**config.mk**
```make
export PLATFORM = asap7
export DESIGN_NAME = kcpsm6_rom_loader
export DESIGN_NICKNAME = d
export VERILOG_FILES = /design/src/rtl/kcpsm6_rom_loader.sv
export SDC_FILE = /design/constraint.sdc
export NUM_CORES = 1
export LEC_CHECK = 0
export BUFFER_PORTS_ARGS = -buffer_cell BUFx2_ASAP7_75t_R
export CORE_MARGIN = 2
export CORE_UTILIZATION = 39
export CORNER = WC
export DETAILED_ROUTE_END_ITERATION = 8
export PLACE_DENSITY = 0.61
export SYNTH_ARGS = -nofsm -noshare
export SYNTH_HDL_FRONTEND = slang
export SYNTH_SLANG_ARGS = --single-unit
```
**constraint.sdc**
```tcl
# times in ps, capacitances in fF
create_clock -name clk -period 540 [get_ports clk]
set_input_delay 27 -clock clk [delete_from_list [all_inputs] [get_ports clk]]
set_output_delay 27 -clock clk [all_outputs]
set_load 0.5 [all_outputs]
```
**src/rtl/kcpsm6_rom_loader.sv**
```systemverilog
// kcpsm6_rom_loader
//
// Streams a program image into the PicoBlaze (KCPSM6) program ROM through
// its JTAG-loader port and reads every word back to verify it.
//
// Each program word arrives as three bytes on a valid/ready byte stream:
//   byte0[1:0] -> din[17:16]  (byte0[7:2] must be zero)
//   byte1      -> din[15:8]
//   byte2      -> din[7:0]
// Per word the loader issues one write cycle of jtag_clk (we=1), then one read
// cycle (we=0), and compares jtag_dout with the word just written.
//
// Ports
//   clk, rst_n        clock, asynchronous active-low reset
//   start, word_count load request and number of words (0 = nothing to do)
//   s_data/s_valid/s_ready  byte stream in
//   jtag_rst          holds the core in reset while its image is incomplete
//   jtag_en/clk/addr/din/we, jtag_dout  program-ROM loader port
//   busy, done, error, err_addr  status
//
// Every output is a register. The next-state logic computes the next value of
// each output alongside the next state, so outputs always line up with state.
module kcpsm6_rom_loader #(
  parameter int CLK_HALF = 2  // clk cycles per jtag_clk half-period, 1..15
) (
  input  logic        clk,
  input  logic        rst_n,
  input  logic        start,
  input  logic [11:0] word_count,
  input  logic [7:0]  s_data,
  input  logic        s_valid,
  output logic        s_ready,
  output logic        jtag_rst,
  output logic        jtag_en,
  output logic        jtag_clk,
  output logic [11:0] jtag_addr,
  output logic [17:0] jtag_din,
  output logic        jtag_we,
  input  logic [17:0] jtag_dout,
  output logic        busy,
  output logic        done,
  output logic        error,
  output logic [11:0] err_addr
);

  localparam logic [3:0] PH_LAST = 4'(CLK_HALF - 1);

  typedef enum logic [3:0] {
    IDLE, RECV, WR_LO, WR_HI, RD_LO, RD_HI, CHECK, DONE, FAIL
  } state_t;

  state_t      state, state_n;
  logic [11:0] cnt, cnt_n;       // words in this load
  logic [1:0]  bcnt, bcnt_n;     // byte index within the current word
  logic [3:0]  ph, ph_n;         // cycles spent in the current jtag_clk phase

  logic        s_ready_n, jtag_rst_n, jtag_en_n, jtag_clk_n, jtag_we_n;
  logic [11:0] jtag_addr_n, err_addr_n;
  logic [17:0] jtag_din_n;
  logic        busy_n, done_n, error_n;
  logic        in_load;

  always_comb begin
    state_n     = state;
    cnt_n       = cnt;
    bcnt_n      = bcnt;
    ph_n        = ph;
    jtag_addr_n = jtag_addr;
    jtag_din_n  = jtag_din;
    jtag_rst_n  = jtag_rst;
    err_addr_n  = err_addr;
    error_n     = error;
    done_n      = 1'b0;

    unique case (state)
      // DONE and FAIL last one cycle and behave like IDLE towards start,
      // since busy is already low while in them.
      IDLE, DONE, FAIL: begin
        state_n = IDLE;
        if (start) begin
          error_n = 1'b0;
          if (word_count == 12'd0) begin
            done_n = 1'b1;
          end else begin
            state_n     = RECV;
            cnt_n       = word_count;
            jtag_addr_n = 12'd0;
            bcnt_n      = 2'd0;
            jtag_rst_n  = 1'b1;
          end
        end
      end

      // The word is assembled straight into jtag_din; jtag_clk is low here so
      // the ROM never sees it half-built.
      RECV: begin
        if (s_valid && s_ready) begin
          unique case (bcnt)
            2'd0: begin
              if (s_data[7:2] != 6'd0) begin
                state_n    = FAIL;
                error_n    = 1'b1;
                err_addr_n = jtag_addr;
              end else begin
                jtag_din_n[17:16] = s_data[1:0];
                bcnt_n            = 2'd1;
              end
            end
            2'd1: begin
              jtag_din_n[15:8] = s_data;
              bcnt_n           = 2'd2;
            end
            default: begin
              jtag_din_n[7:0] = s_data;
              bcnt_n          = 2'd0;
              ph_n            = 4'd0;
              state_n         = WR_LO;
            end
          endcase
        end
      end

      WR_LO: begin
        if (ph == PH_LAST) begin
          ph_n    = 4'd0;
          state_n = WR_HI;
        end else begin
          ph_n = ph + 4'd1;
        end
      end

      // we drops on the same edge that returns jtag_clk low, never while high.
      WR_HI: begin
        if (ph == PH_LAST) begin
          ph_n    = 4'd0;
          state_n = RD_LO;
        end else begin
          ph_n = ph + 4'd1;
        end
      end

      RD_LO: begin
        if (ph == PH_LAST) begin
          ph_n    = 4'd0;
          state_n = RD_HI;
        end else begin
          ph_n = ph + 4'd1;
        end
      end

      RD_HI: begin
        if (ph == PH_LAST) begin
          ph_n    = 4'd0;
          state_n = CHECK;
        end else begin
          ph_n = ph + 4'd1;
        end
      end

      // jtag_dout was captured on the RD_HI rising edge and is stable now.
      CHECK: begin
        if (jtag_dout == jtag_din) begin
          jtag_addr_n = jtag_addr + 12'd1;  // wraps at 4096
          if (jtag_addr_n == cnt) begin
            state_n    = DONE;
            jtag_rst_n = 1'b0;  // full image verified: let the core run
          end else begin
            state_n = RECV;
          end
        end else begin
          state_n    = FAIL;
          error_n    = 1'b1;
          err_addr_n = jtag_addr;
        end
      end

      default: state_n = IDLE;
    endcase

    // Output decode from the next state; jtag_rst is left as set above so a
    // failed image keeps the core held until a later load completes.
    in_load    = (state_n == RECV)  || (state_n == WR_LO) || (state_n == WR_HI) ||
                 (state_n == RD_LO) || (state_n == RD_HI) || (state_n == CHECK);
    busy_n     = in_load;
    jtag_en_n  = in_load;
    s_ready_n  = (state_n == RECV);
    jtag_we_n  = (state_n == WR_LO) || (state_n == WR_HI);
    jtag_clk_n = (state_n == WR_HI) || (state_n == RD_HI);
    if (state_n == DONE) done_n = 1'b1;
  end

  always_ff @(posedge clk or negedge rst_n) begin
    if (!rst_n) begin
      state     <= IDLE;
      cnt       <= 12'd0;
      bcnt      <= 2'd0;
      ph        <= 4'd0;
      s_ready   <= 1'b0;
      jtag_rst  <= 1'b0;
      jtag_en   <= 1'b0;
      jtag_clk  <= 1'b0;
      jtag_we   <= 1'b0;
      jtag_addr <= 12'd0;
      jtag_din  <= 18'd0;
      busy      <= 1'b0;
      done      <= 1'b0;
      error     <= 1'b0;
      err_addr  <= 12'd0;
    end else begin
      state     <= state_n;
      cnt       <= cnt_n;
      bcnt      <= bcnt_n;
      ph        <= ph_n;
      s_ready   <= s_ready_n;
      jtag_rst  <= jtag_rst_n;
      jtag_en   <= jtag_en_n;
      jtag_clk  <= jtag_clk_n;
      jtag_we   <= jtag_we_n;
      jtag_addr <= jtag_addr_n;
      jtag_din  <= jtag_din_n;
      busy      <= busy_n;
      done      <= done_n;
      error     <= error_n;
      err_addr  <= err_addr_n;
    end
  end

endmodule

```
# After elaboration in Yosys (flattened, before gate mapping)
# Index checks and enable logic that the tools add are counted.
dict set report op_classes {
  n_addsub 2
  eq_ne 29
  muxes 46
  bitwise_logic 3
  n_reduce_logical 30
}
# cell n
set op_table {}
lappend op_table {{12-bit 2-to-1 mux} 7}
lappend op_table {{12-bit one-hot mux with 2 select lines} 2}
lappend op_table {{4-bit 2-to-1 mux} 10}
lappend op_table {{4-bit by 3-bit equality test with 1-bit output, second input constant} 8}
lappend op_table {{4-bit one-hot mux with 7 select lines} 1}
lappend op_table {{18-bit equality test} 1}
lappend op_table {{4-bit by 2-bit equality test with 1-bit output, second input constant} 4}
lappend op_table {{2-bit inequality test, second input constant} 8}
lappend op_table {{4-bit one-hot mux with 2 select lines} 2}
lappend op_table {{1-bit 2-to-1 mux} 15}
lappend op_table {{5-bit AND reduction} 3}
lappend op_table {{12-bit by 1-bit adder with 12-bit output, second input constant} 1}
lappend op_table {{12-bit equality test} 1}
lappend op_table {{4-bit by 1-bit equality test with 1-bit output, second input constant} 3}
lappend op_table {{12-bit logical NOT} 1}
lappend op_table {{3-bit AND reduction} 4}
lappend op_table {{2-bit 2-to-1 mux} 4}
lappend op_table {{2-bit one-hot mux with 2 select lines} 2}
lappend op_table {{4-bit AND reduction} 2}
lappend op_table {{2-bit nonzero test} 4}
lappend op_table {{1-bit logical OR} 7}
lappend op_table {{6-bit AND reduction} 1}
lappend op_table {{6-bit nonzero test} 1}
lappend op_table {{4-bit by 1-bit adder with 4-bit output, second input constant} 1}
lappend op_table {{other kinds (15)} 17}
dict set report word_totals {
  regBits 71
  input_bits 42
  output_inout_bits 50
  wordCells 126
}

# Logic depth before layout (Yosys ltp)
# Gate-level depths: netlist of the first run.
dict set report logic_depth {
  depth_word 11
  mapped_depth 10
  depth_no_buf 6
}

# Least setup slack after synthesis of the first run
# Ideal clock, no wire load.
dict set report synth_timing {
  kind {reg-to-reg}
  start {reg jtag_addr[6]}
  end {reg state[2]}
  setup_time_ps 35.7
  t_arrival_ps 528.9
  required_time_ps 504.3
  slack_ps -24.6
  path_stages_with_launch 8
  n_path_buf 1
  period_less_slack_ps 564.6
  cell_sequence {DFFASRHQNx1 -> OR4x1 -> OR4x2 -> OA21x2 -> OR5x1 -> OR5x1 -> BUFx6f -> NAND2x1}
}
dict set report synth_between {
  elab_chain_len 5
}
# item line
set synth_rtl {}
lappend synth_rtl {{start, declared} 36} ;# output logic [11:0] jtag_addr,
lappend synth_rtl {{start signal, assigned} 219} ;# jtag_addr <= jtag_addr_n;
lappend synth_rtl {{12-bit by 1-bit adder with 12-bit output} 163} ;# jtag_addr_n = jtag_addr + 12'd1;
lappend synth_rtl {{12-bit equality test} 164} ;# if (jtag_addr_n == cnt) begin
lappend synth_rtl {{3-bit 2-to-1 mux} 164}
lappend synth_rtl {{4-bit 2-to-1 mux} 162} ;# if (jtag_dout == jtag_din) begin
lappend synth_rtl {{4-bit one-hot mux with 7 select lines} 75} ;# unique case (state)
lappend synth_rtl {{named net state_n[2]} 52} ;# state_t state, state_n;
lappend synth_rtl {{end signal, assigned} 210} ;# state <= state_n;
lappend synth_rtl {{end, declared} 52}
# The timed path passes the listed nets, and every way through them passes these cells.
# A chain may end at the register's enable or synchronous reset.

# Worst setup path in the final report of the first run
dict set report layout_timing {
  start {reg jtag_addr[3]}
  end {reg busy}
}
dict set report layout_between {
  elab_chain_len 11
  elab_cells_between_ends 16
  classes_between {add/sub: 1; eq/ne: 7; mux: 3; reduce/logical: 5}
}
# item line
set layout_rtl {}
lappend layout_rtl {{12-bit by 1-bit adder with 12-bit output *} 163}
lappend layout_rtl {{12-bit equality test *} 164}
lappend layout_rtl {{3-bit 2-to-1 mux *} 164}
lappend layout_rtl {{4-bit 2-to-1 mux *} 162}
lappend layout_rtl {{4-bit one-hot mux with 7 select lines *} 75}
lappend layout_rtl {{4-bit by 1-bit equality test with 1-bit output or 4-bit by 2-bit equality test with 1-bit output (tied branches)} 182} ;# in_load = (state_n == RECV) || (state_n == WR_LO) || (state_n == WR_HI) ||
lappend layout_rtl {{1-bit logical OR (3 in series)} 182}
lappend layout_rtl {{1-bit logical OR} 183} ;# (state_n == RD_LO) || (state_n == RD_HI) || (state_n == CHECK);
lappend layout_rtl {{1-bit logical OR *} 183}
lappend layout_rtl {{named net busy_n} 60} ;# logic busy_n, done_n, error_n;
lappend layout_rtl {{end signal, assigned} 221} ;# busy <= busy_n;
lappend layout_rtl {{end, declared} 40} ;# output logic busy,
# The timed path passes the listed nets; every way through them passes the cells marked *.

==> out/results.txt, run 1 <==
Status: finished, final reports clean
First-pass detailed-route iteration total: 3
Max-cap viol count: 0
Crit path DAT: 626 ps
Worst Setup Slack, final: 3.45 ps
Final hold violations: 0
Slew Viols, Final: 0
CP bufs+invs: 1
First-pass GRT wire length: 2.23 mm
Pre-CTS WS: 1.31 ps
Post-synth cell types: 33
YS warnings: 1
Clock latency on the worst-skew pair: 94 ps
Leak Pwr: 809 nW
Post-Syn Area: 60.8 um2
Crit path largest cell delay: 100 ps
H-tree Lvls: 3
Area grow syn2layout: 29.4%
Relative slew slack: 0.461
Biggest area consumer among synthesized cells: DFFASRHQNx1
WL final: 1.42 mm
Core area: 151 um2
Crit. End Element: flip-flop
CTS tree: built
Post-route ant nets: 0
Layout Nets: 703
Die W: 16.5 um
Fin area: 78.6 um2
Seq/Total Area, Yosys: 0.443
Clock sink count: 71
Worst Tran Pin Value: 173 ps
Starting DRT DRC Count: 130
Most Frequent Cell on Critical Path: OR5x1
Die H: 16.5 um
Clock transition at path regs: 36 ps
Kind of critical path: flip-flop to flip-flop
Fin Setup TNS: 0 ps
Crit-path max FO: 6
Fin crit period: 537 ps
Syn avg cell area: 0.139 um2
Routed vias: 4,697
Slowest CP cell: DFFASRHQNx1
Setup-failing EPs final: 0
Pwr/cell area: 6850 nW/um2
Synth area leaders: DFFASRHQNx1 (44%), AO21x1 (6.3%), XOR2x2 (5.5%)
Largest net degree at the start of global routing: 45
Worst path cell trace: OR4x1 -> BUFx3 -> NOR3x2 -> XNOR2x2 -> OR5x1 -> OR5x1 -> AO22x2
Vias per std cell: 6.21
Required time worst endpoint: 629 ps
Post-DP Area: 73.1 um2
Reg area: 26.9 um2
Placer Congestion: 0.586
WHS: 0.394 ps
Top Family by Delay on Critical Path: simple AND/OR/NAND/NOR gates
Synth top area share: 0.443
Initial Utilization: 0.403
Gr usage total: 0.0647
Seq cells post-synth: 71
IO buf count: 91
Share of cells above drive strength 1: 0.408
Clock Path Buffers: 2
Fmax: 1860 MHz
Post-route clock skew: 6.44 ps
Number of CTS-inserted buffers: 9
Total power: 0.538 mW
Multi-input gate area: 29.3 um2
Maximum VDD drop: 1.63 mV
Die area: 272 um2
Std cell rows: 45
I/O pins: 92
Clock Tree Root: BUFx4
Hold Crit Class: input port to async pin
Post-Synthesis Cells: 437
Vias in the first global route: 4,369
Total congestion overflow: 0
Critical path startpoint category: flip-flop
Drt wl/cell: 1.88 um
# diodes: 0
DRC Markers: 0
Post-route clock period utilization: 0.994
RSZ-0062 raised after global routing: true
Final HPWL DP: 1.13 mm
Layout fillers: 859
-- registers in the layout, summed over array words and instances (netlist names), 2 cells and up --
name and flops:
cnt 12, err_addr 12, bcnt 2, state 4, jtag_addr 12, jtag_din 18
ph 4
-- cell usage after synthesis, drive strengths merged --
library cell / count
TIEHI: 1
AND3: 20
XNOR2: 12
OR4: 17
OAI21: 15
NOR2: 25
INV: 65
OR5: 3
AO32: 1
NAND2: 29
AOI21: 2
AO21: 44
AO31: 1
AND4: 16
AO22: 2
XOR2: 21
OAI22: 2
NOR3: 2
DFFASRHQN: 71
AOI221: 1
AND2: 22
AO33: 1
OR2: 5
OR3: 9
BUF: 22
AND5: 1
OA21: 25
NAND3: 2
-- final timing paths --
kind                                             to  cells past startpoint  slack, ps                startpoint
min                         err_addr[5]$_DFFE_PN0P_                      4        0.4                     rst_n
max reg2reg                          busy$_DFF_PN0_                      7          3  jtag_addr[3]$_DFFE_PN0P_
max                                  busy$_DFF_PN0_                      7          3  jtag_addr[3]$_DFFE_PN0P_
max in group asynchronous  jtag_din[15]$_DFFE_PN0P_                      4        483                     rst_n
min in group clk            jtag_din[9]$_DFFE_PN0P_                      4         12                 s_data[1]
min reg2reg                     bcnt[1]$_DFFE_PN0P_                      1        100       bcnt[1]$_DFFE_PN0P_
-- layout make-up --
type | instances | share of cell area
multi-input combinational | 278 | 0.372
sequential | 71 | 0.342
timing repair buffer | 165 | 0.157
tie | 71 | 0.0395
inverter | 65 | 0.0362
tap | 90 | 0.0334
clock buffer | 9 | 0.0117
clock inverter | 7 | 0.00742
-- cells by family after synthesis --
family / synth area share
compound gates: 0.159
flops: 0.443
xor+xnor: 0.0874
buf+inv: 0.0778
simple gates: 0.232
other cells: 0.000720
-- worst reg2reg max path: cells and delay by family (launching register included) --
kind	cells	stage delay, ps
buf+inv	1	43
xor+xnor	1	58
compound gates	1	56
simple gates	4	276
flops	1	100
-- metrics by stage --
stage	std cells	utilization
2_1_floorplan	507	-
3_3_place_gp	690	0.484
3_5_place_dp	690	0.484
4_1_cts	748	0.515
5_1_grt	756	0.521
6_report	756	0.521
-- report_power, final --
group / internal, mW / switching [mW]
Sequential: 0.171 / 0.0345
Clock: 0.0286 / 0.0465
Combinational: 0.147 / 0.110
Total: 0.347 / 0.191
-- layout by cell type (no fill, tap or decap), types with 2 or more instances in the layout --
cell	count
AND3x1	20
NAND3x1	2
BUFx6f	3
INVx1	65
NAND2x1	29
NOR2x1	24
INVx3	5
AO21x1	44
TIEHIx1	71
AOI21x1	2
XNOR2x2	11
OA21x2	25
XOR2x2	21
OR3x1	8
OR4x1	16
OAI22x1	2
OR2x2	5
BUFx3	9
BUFx4	9
AND4x1	16
BUFx2	153
DFFASRHQNx1	71
OR5x1	3
AND2x2	22
OAI21x1	15
-- per-layer routing --
layer  global-route usage  wire length [um]  share of wire  vias up
M2                  0.140               551           0.39     2574
M5                 0.0274                78          0.055        0
M1                      -                 -              -     1817
M4                 0.0274               134          0.094       68
M3                  0.122               658           0.46      238
M7                      0                 0              0        -
M6                      0                 0              0        0
-- what timing repair did --
action | 4_1_cts | 5_1_grt
endpoints found under the setup margin | 3 | 5
setup buffers | 1 | 8
hold buffers | 41 | 0
hold endpoints to repair | 76 | 0
pin swaps | 3 | 4
No activity file was read; power rests on OpenSTA's default activity.
==> run 2: changes to the inputs <==
RECOVER_POWER = 25   (was default)
==> run 2 against run 1 <==
Against the previous run:
- critical path depth is the same
- hold slack gained 12 ps
- design area shrank 0.13%
- clock power is essentially flat
- critical path type unchanged
- largest power group unchanged
- highest routed layer unchanged
==> out/results.txt, run 2 (synthesized netlist as in run 1, its figures left out) <==
Critical Path Start: jtag_addr[0]$_DFFE_PN0P_ (was jtag_addr[3]$_DFFE_PN0P_)
Layout Nets: 703 (unchanged)
Largest reg by FF count: jtag_din (unchanged)
Drt wl/cell: 1.89 um (was 1.88 um)
Die H: 16.5 um (unchanged)
Clock Path Buffers: 2 (unchanged)
RSZ-0062 raised after global routing: true (unchanged)
Worst path cell trace: BUFx6f -> OR4x1 -> NOR2x1 -> XNOR2x2 -> OR5x1 -> OR5x1 -> NAND2x1 (was OR4x1 -> BUFx3 -> NOR3x2 -> XNOR2x2 -> OR5x1 -> OR5x1 -> AO22x2)
Crit. End Element: flip-flop (unchanged)
Maximum VDD drop: 1.63 mV (about the same)
Pwr/cell area: 6850 nW/um2 (about the same)
Most frequent cells in the layout: BUFx2 (156), DFFASRHQNx1 (71), TIEHIx1 (71), INVx1 (65), AO21x1 (44) (was BUFx2 (153), DFFASRHQNx1 (71), TIEHIx1 (71), INVx1 (65), AO21x1 (44))
Clock Tree Root: BUFx4 (unchanged)
Area grow syn2layout: 29.3% (was 29.4%)
Total power: 0.538 mW (about the same)
Fin crit period: 535 ps (was 537 ps)
Post-route ant nets: 0 (unchanged)
Clock sink count: 71 (unchanged)
H-tree Lvls: 3 (unchanged)
Worst Setup Slack, final: 4.90 ps (was 3.45 ps)
Vias per std cell: 6.29 (was 6.21)
Starting DRT DRC Count: 123 (was 130)
Core area: 151 um2 (unchanged)
Final HPWL DP: 1.13 mm (unchanged)
Pre-CTS WS: 1.31 ps (unchanged)
Most Frequent Cell on Critical Path: OR5x1 (unchanged)
Top Family by Delay on Critical Path: simple AND/OR/NAND/NOR gates (unchanged)
Total congestion overflow: 0 (unchanged)
CTS tree: built (unchanged)
Std cell rows: 45 (unchanged)
Relative slew slack: 0.0610 (was 0.461)
WL final: 1.43 mm (was 1.42 mm)
Slew Viols, Final: 0 (unchanged)
RR Startpoint: jtag_addr[0]$_DFFE_PN0P_ (was jtag_addr[3]$_DFFE_PN0P_)
Status: finished, final reports clean (unchanged)
CP bufs+invs: 1 (unchanged)
Leak Pwr: 806 nW (was 809 nW)
Initial Utilization: 0.403 (unchanged)
Gr usage total: 0.0647 (unchanged)
IO buf count: 91 (unchanged)
Max-cap viol count: 0 (unchanged)
First-pass detailed-route iteration total: 4 (was 3)
Critical path startpoint category: flip-flop (unchanged)
Vias in the first global route: 4,369 (unchanged)
Clock transition at path regs: 37 ps (was 36 ps)
Flip-flop count of the largest register after layout: 18 (unchanged)
I/O pins: 92 (unchanged)
Required time worst endpoint: 602 ps (was 629 ps)
Routed vias: 4,755 (was 4,697)
Die W: 16.5 um (unchanged)
# diodes: 0 (unchanged)
Final hold violations: 0 (unchanged)
Largest net degree at the start of global routing: 45 (unchanged)
Crit path DAT: 597 ps (was 626 ps)
Worst hold path startpoint: s_data[1]
Fmax: 1870 MHz (was 1860 MHz)
Setup-failing EPs final: 0 (unchanged)
DRC Markers: 0 (unchanged)
Crit path largest cell delay: 106 ps (was 100 ps)
Slowest CP cell: OR5x1 (was DFFASRHQNx1)
Share of cells above drive strength 1: 0.408 (unchanged)
Number of CTS-inserted buffers: 9 (unchanged)
Worst Tran Pin Value: 300 ps (was 173 ps)
Commonest non-fill, non-tap cell in the layout: BUFx2 (unchanged)
Kind of critical path: flip-flop to flip-flop (unchanged)
Placer Congestion: 0.586 (unchanged)
Post-route clock period utilization: 0.991 (was 0.994)
Post-route clock skew: 6.47 ps (was 6.44 ps)
Clock latency on the worst-skew pair: 94 ps (about the same)
Crit-path max FO: 9 (was 6)
First-pass GRT wire length: 2.23 mm (unchanged)
Hold Crit Class: input port to flip-flop (was input port to async pin)
Die area: 272 um2 (unchanged)
-- run 2: cell count changes in the layout (fill, tap and decap cells not counted) --
cell / previous run / this run
BUFx6f: 3 / 2
BUFx3: 9 / 7
BUFx2: 153 / 156
-- run 2: worst paths after layout --
path | slack (ps) | endpoint | cells after the start
hold reg to reg | 99 | bcnt[1]$_DFFE_PN0P_ | 1
setup / recovery | 5 | state[2]$_DFF_PN0_ | 7
hold / removal | 12 | jtag_din[9]$_DFFE_PN0P_ | 4
min in group asynchronous | 31 | jtag_addr[5]$_DFFE_PN0P_ | 4
setup reg to reg | 5 | state[2]$_DFF_PN0_ | 7
max in group asynchronous | 404 | bcnt[1]$_DFFE_PN0P_ | 4
-- run 2: final cells by class --
class / instances / area [um2]
repair buffers: 165 / 12.3
inverters: 65 / 2.84
well taps: 90 / 2.62
clock buffers: 9 / 0.919
multi-input cells: 278 / 29.3
clock inverters: 7 / 0.583
tie cells: 71 / 3.11
fillers: 857 / 72.4
flip-flops and latches: 71 / 26.9
-- run 2: per-stage QoR --
stage               utilization  std cells  area [um2]  hold WS, ps  TNS [ps]
floorplan                     -        507        63.8        -1.25     -28.5
global placement          0.484        690        73.1         65.1         0
detailed placement        0.484        690        73.1         65.5         0
CTS                       0.515        748        77.7         2.98         0
global route              0.520        756        78.5         5.71     -35.9
finish                    0.520        756        78.5         12.1         0
-- run 2: report_power, final --
part	switching (mW)	total [mW]	internal, mW	leakage [nW]
clock network	0.0464	0.0750	0.0286	24.0
logic	0.110	0.258	0.147	620
registers	0.0344	0.206	0.171	161
-- run 2: what timing repair did --
| action | CTS | global route |
|---|---|---|
| setup endpoints to repair | 3 | 5 |
| pin swaps | 3 | 4 |
| hold buffers | 41 | 0 |
| setup buffers | 1 | 8 |
| endpoints found under the hold margin | 76 | 0 |
-- run 2: worst min-delay path: stages --
cell	delay, ps
BUFx2	23
BUFx2	27
AND2x2	29
AO21x1	27
-- run 2: layer usage --
metal | routed length, um | vias up | track usage | share of wire
M7 | 0 | - | 0 | 0
M2 | 551 | 2620 | 0.140 | 0.39
M1 | - | 1817 | - | -
M5 | 79 | 0 | 0.0274 | 0.055
M6 | 0 | 0 | 0 | 0
M3 | 661 | 247 | 0.122 | 0.46
M4 | 135 | 71 | 0.0274 | 0.095
==> run 3: changes to the inputs <==
PLACE_DENSITY = default   (was 0.61)
RECOVER_POWER = 50   (was 25)
==> run 3 against run 2 <==
Against the previous run:
- largest cell class unchanged
- sequential power about the same
- largest power group unchanged
- total power increased by 3.5%
- hold slack got worse by 2.9 ps
- clock-buffer cell count increased by 6
- sequential share of layout area about the same
- critical path depth decreased by 1
- routed wire length about the same
- clock power increased by 24%
- utilization decreased by 0.058 points
- via count decreased by 0.99%
- design area decreased by 0.11%
==> out/results.txt, run 3 (synthesized netlist as in run 1, its figures left out) <==
Clock sink count: 71 (unchanged)
Hold Crit Class: input port to flip-flop (unchanged)
Layout Nets: 699 (was 703)
Die area: 272 um2 (unchanged)
Flip-flop count of the largest register after layout: 18 (unchanged)
Total congestion overflow: 0 (unchanged)
# diodes: 0 (unchanged)
Slew Viols, Final: 0 (unchanged)
WL final: 1.43 mm (about the same)
Crit-path max FO: 6 (was 9)
WHS Path Cells: 4 (unchanged)
Initial Utilization: 0.403 (unchanged)
Std cell rows: 45 (unchanged)
Number of CTS-inserted buffers: 9 (unchanged)
Most frequent cells in the layout: BUFx2 (156), DFFASRHQNx1 (71), TIEHIx1 (71), INVx1 (65), AO21x1 (44) (unchanged)
Starting DRT DRC Count: 145 (was 123)
Placer Congestion: 0.598 (was 0.586)
Routed vias: 4,708 (was 4,755)
Post-route clock skew: 6.80 ps (was 6.47 ps)
IO buf count: 91 (unchanged)
Final HPWL DP: 1.14 mm (was 1.13 mm)
CTS tree: built (unchanged)
Total power: 0.557 mW (was 0.538 mW)
Gr usage total: 0.0645 (was 0.0647)
Kind of critical path: flip-flop to flip-flop (unchanged)
RSZ-0062 raised after global routing: true (unchanged)
Fin area: 78.5 um2 (about the same)
M4 WL post-DR: 119 um (was 135 um)
Layout fillers: 800 (was 857)
WL M2: 575 um (was 551 um)
Worst Tran Pin Value: 313 ps (was 300 ps)
Max-cap viol count: 0 (unchanged)
Share of cells above drive strength 1: 0.402 (was 0.408)
Post-DP Area: 73.4 um2 (was 73.1 um2)
H-tree Lvls: 3 (unchanged)
Die H: 16.5 um (unchanged)
Fmax: 1870 MHz (about the same)
Clock Path Buffers: 2 (unchanged)
Vias per std cell: 6.26 (was 6.29)
Post-route ant nets: 0 (unchanged)
Crit path DAT: 621 ps (was 597 ps)
DRC Markers: 0 (unchanged)
Area grow syn2layout: 29.1% (was 29.3%)
Worst Setup Slack, final: 5.51 ps (was 4.90 ps)
Crit. End Element: flip-flop (unchanged)
Clock latency on the worst-skew pair: 93 ps (was 94 ps)
Critical path startpoint category: flip-flop (unchanged)
First-pass GRT wire length: 2.22 mm (was 2.23 mm)
Pwr/cell area: 7100 nW/um2 (was 6850 nW/um2)
Reg area: 26.9 um2 (unchanged)
Multi-input gate area: 29.1 um2 (was 29.3 um2)
Final hold violations: 0 (unchanged)
Largest net degree at the start of global routing: 46 (was 45)
Core area: 151 um2 (unchanged)
Vias in the first global route: 4,413 (was 4,369)
Register-to-Register Path Depth: 6 (was 7)
Clock transition at path regs: 35 ps (was 37 ps)
Fin crit period: 534 ps (was 535 ps)
Required time worst endpoint: 626 ps (was 602 ps)
Post-route clock period utilization: 0.990 (was 0.991)
Maximum VDD drop: 1.86 mV (was 1.63 mV)
Pre-CTS WS: -2.21 ps (was 1.31 ps)
Fin Setup TNS: 0 ps (unchanged)
Relative slew slack: 0.0234 (was 0.0610)
Leak Pwr: 805 nW (was 806 nW)
Die W: 16.5 um (unchanged)
Wire length on M3: 644 um (was 661 um)
Largest reg by FF count: jtag_din (unchanged)
Commonest non-fill, non-tap cell in the layout: BUFx2 (unchanged)
WHS: 9.21 ps (was 12.1 ps)
Clock Tree Root: BUFx4 (unchanged)
Status: finished, final reports clean (unchanged)
I/O pins: 92 (unchanged)
Drt wl/cell: 1.90 um (was 1.89 um)
Setup-failing EPs final: 0 (unchanged)
First-pass detailed-route iteration total: 3 (was 4)
## run 3: cell count changes in the layout (fill, tap and decap cells not counted), moves of 2 or more
cell / change
BUFx10: +2
INVx3: -4
BUFx3: -2
BUFx8: +3
## run 3: report_power, final
group          internal, mW  total [mW]  switching, mW
combinational         0.148       0.259          0.111
sequential            0.171       0.204         0.0329
clock                0.0520      0.0933         0.0413
## run 3: area by class of cell
type / count / share of cell area
flip-flops and latches: 71 / 0.343
clock buffers: 15 / 0.0245
inverters: 65 / 0.0362
well taps: 90 / 0.0335
clock inverters: 1 / 0.000929
repair buffers: 161 / 0.151
tie cells: 71 / 0.0396
multi-input cells: 278 / 0.371
## run 3: path summary, 6_finish.rpt
kind	startpoint	endpoint	slack [ps]
worst max-delay path	jtag_addr[4]$_DFFE_PN0P_	busy$_DFF_PN0_	6
worst min-delay path	start	error$_DFFE_PN0P_	9
worst max register to register	jtag_addr[4]$_DFFE_PN0P_	busy$_DFF_PN0_	6
worst min register to register	bcnt[1]$_DFFE_PN0P_	bcnt[1]$_DFFE_PN0P_	99
max in group asynchronous	rst_n	jtag_din[6]$_DFFE_PN0P_	400
min in group asynchronous	rst_n	err_addr[10]$_DFFE_PN0P_	36
## run 3: worst max-delay path: stages (launching register included)
cell and delay [ps]:
DFFASRHQNx1 97, OR4x1 84, OR4x2 86, OA21x2 42, OR5x1 61, OR5x2 107
AO22x2 51
## run 3: timing repair
item	in CTS	in global routing
endpoints found under the hold margin	77	0
pin swaps	3	0
setup endpoints to repair	3	4
setup buffers	2	0
hold buffers	40	0
## run 3: per-stage QoR
stage                     utilization  std cells
after global placement          0.486        694
after CTS                       0.521        752
after floorplan                     -        507
after global routing            0.520        752
after detailed placement        0.486        694
final                           0.520        752
## run 3: metal layers
| layer | global-route usage | up-vias | share of wire |
|---|---|---|---|
| M6 | 0 | 0 | 0 |
| M1 | - | 1811 | - |
| M5 | 0.0303 | 0 | 0.062 |
| M3 | 0.121 | 256 | 0.45 |
| M7 | 0 | - | 0 |
| M2 | 0.141 | 2571 | 0.40 |
| M4 | 0.0255 | 70 | 0.083 |
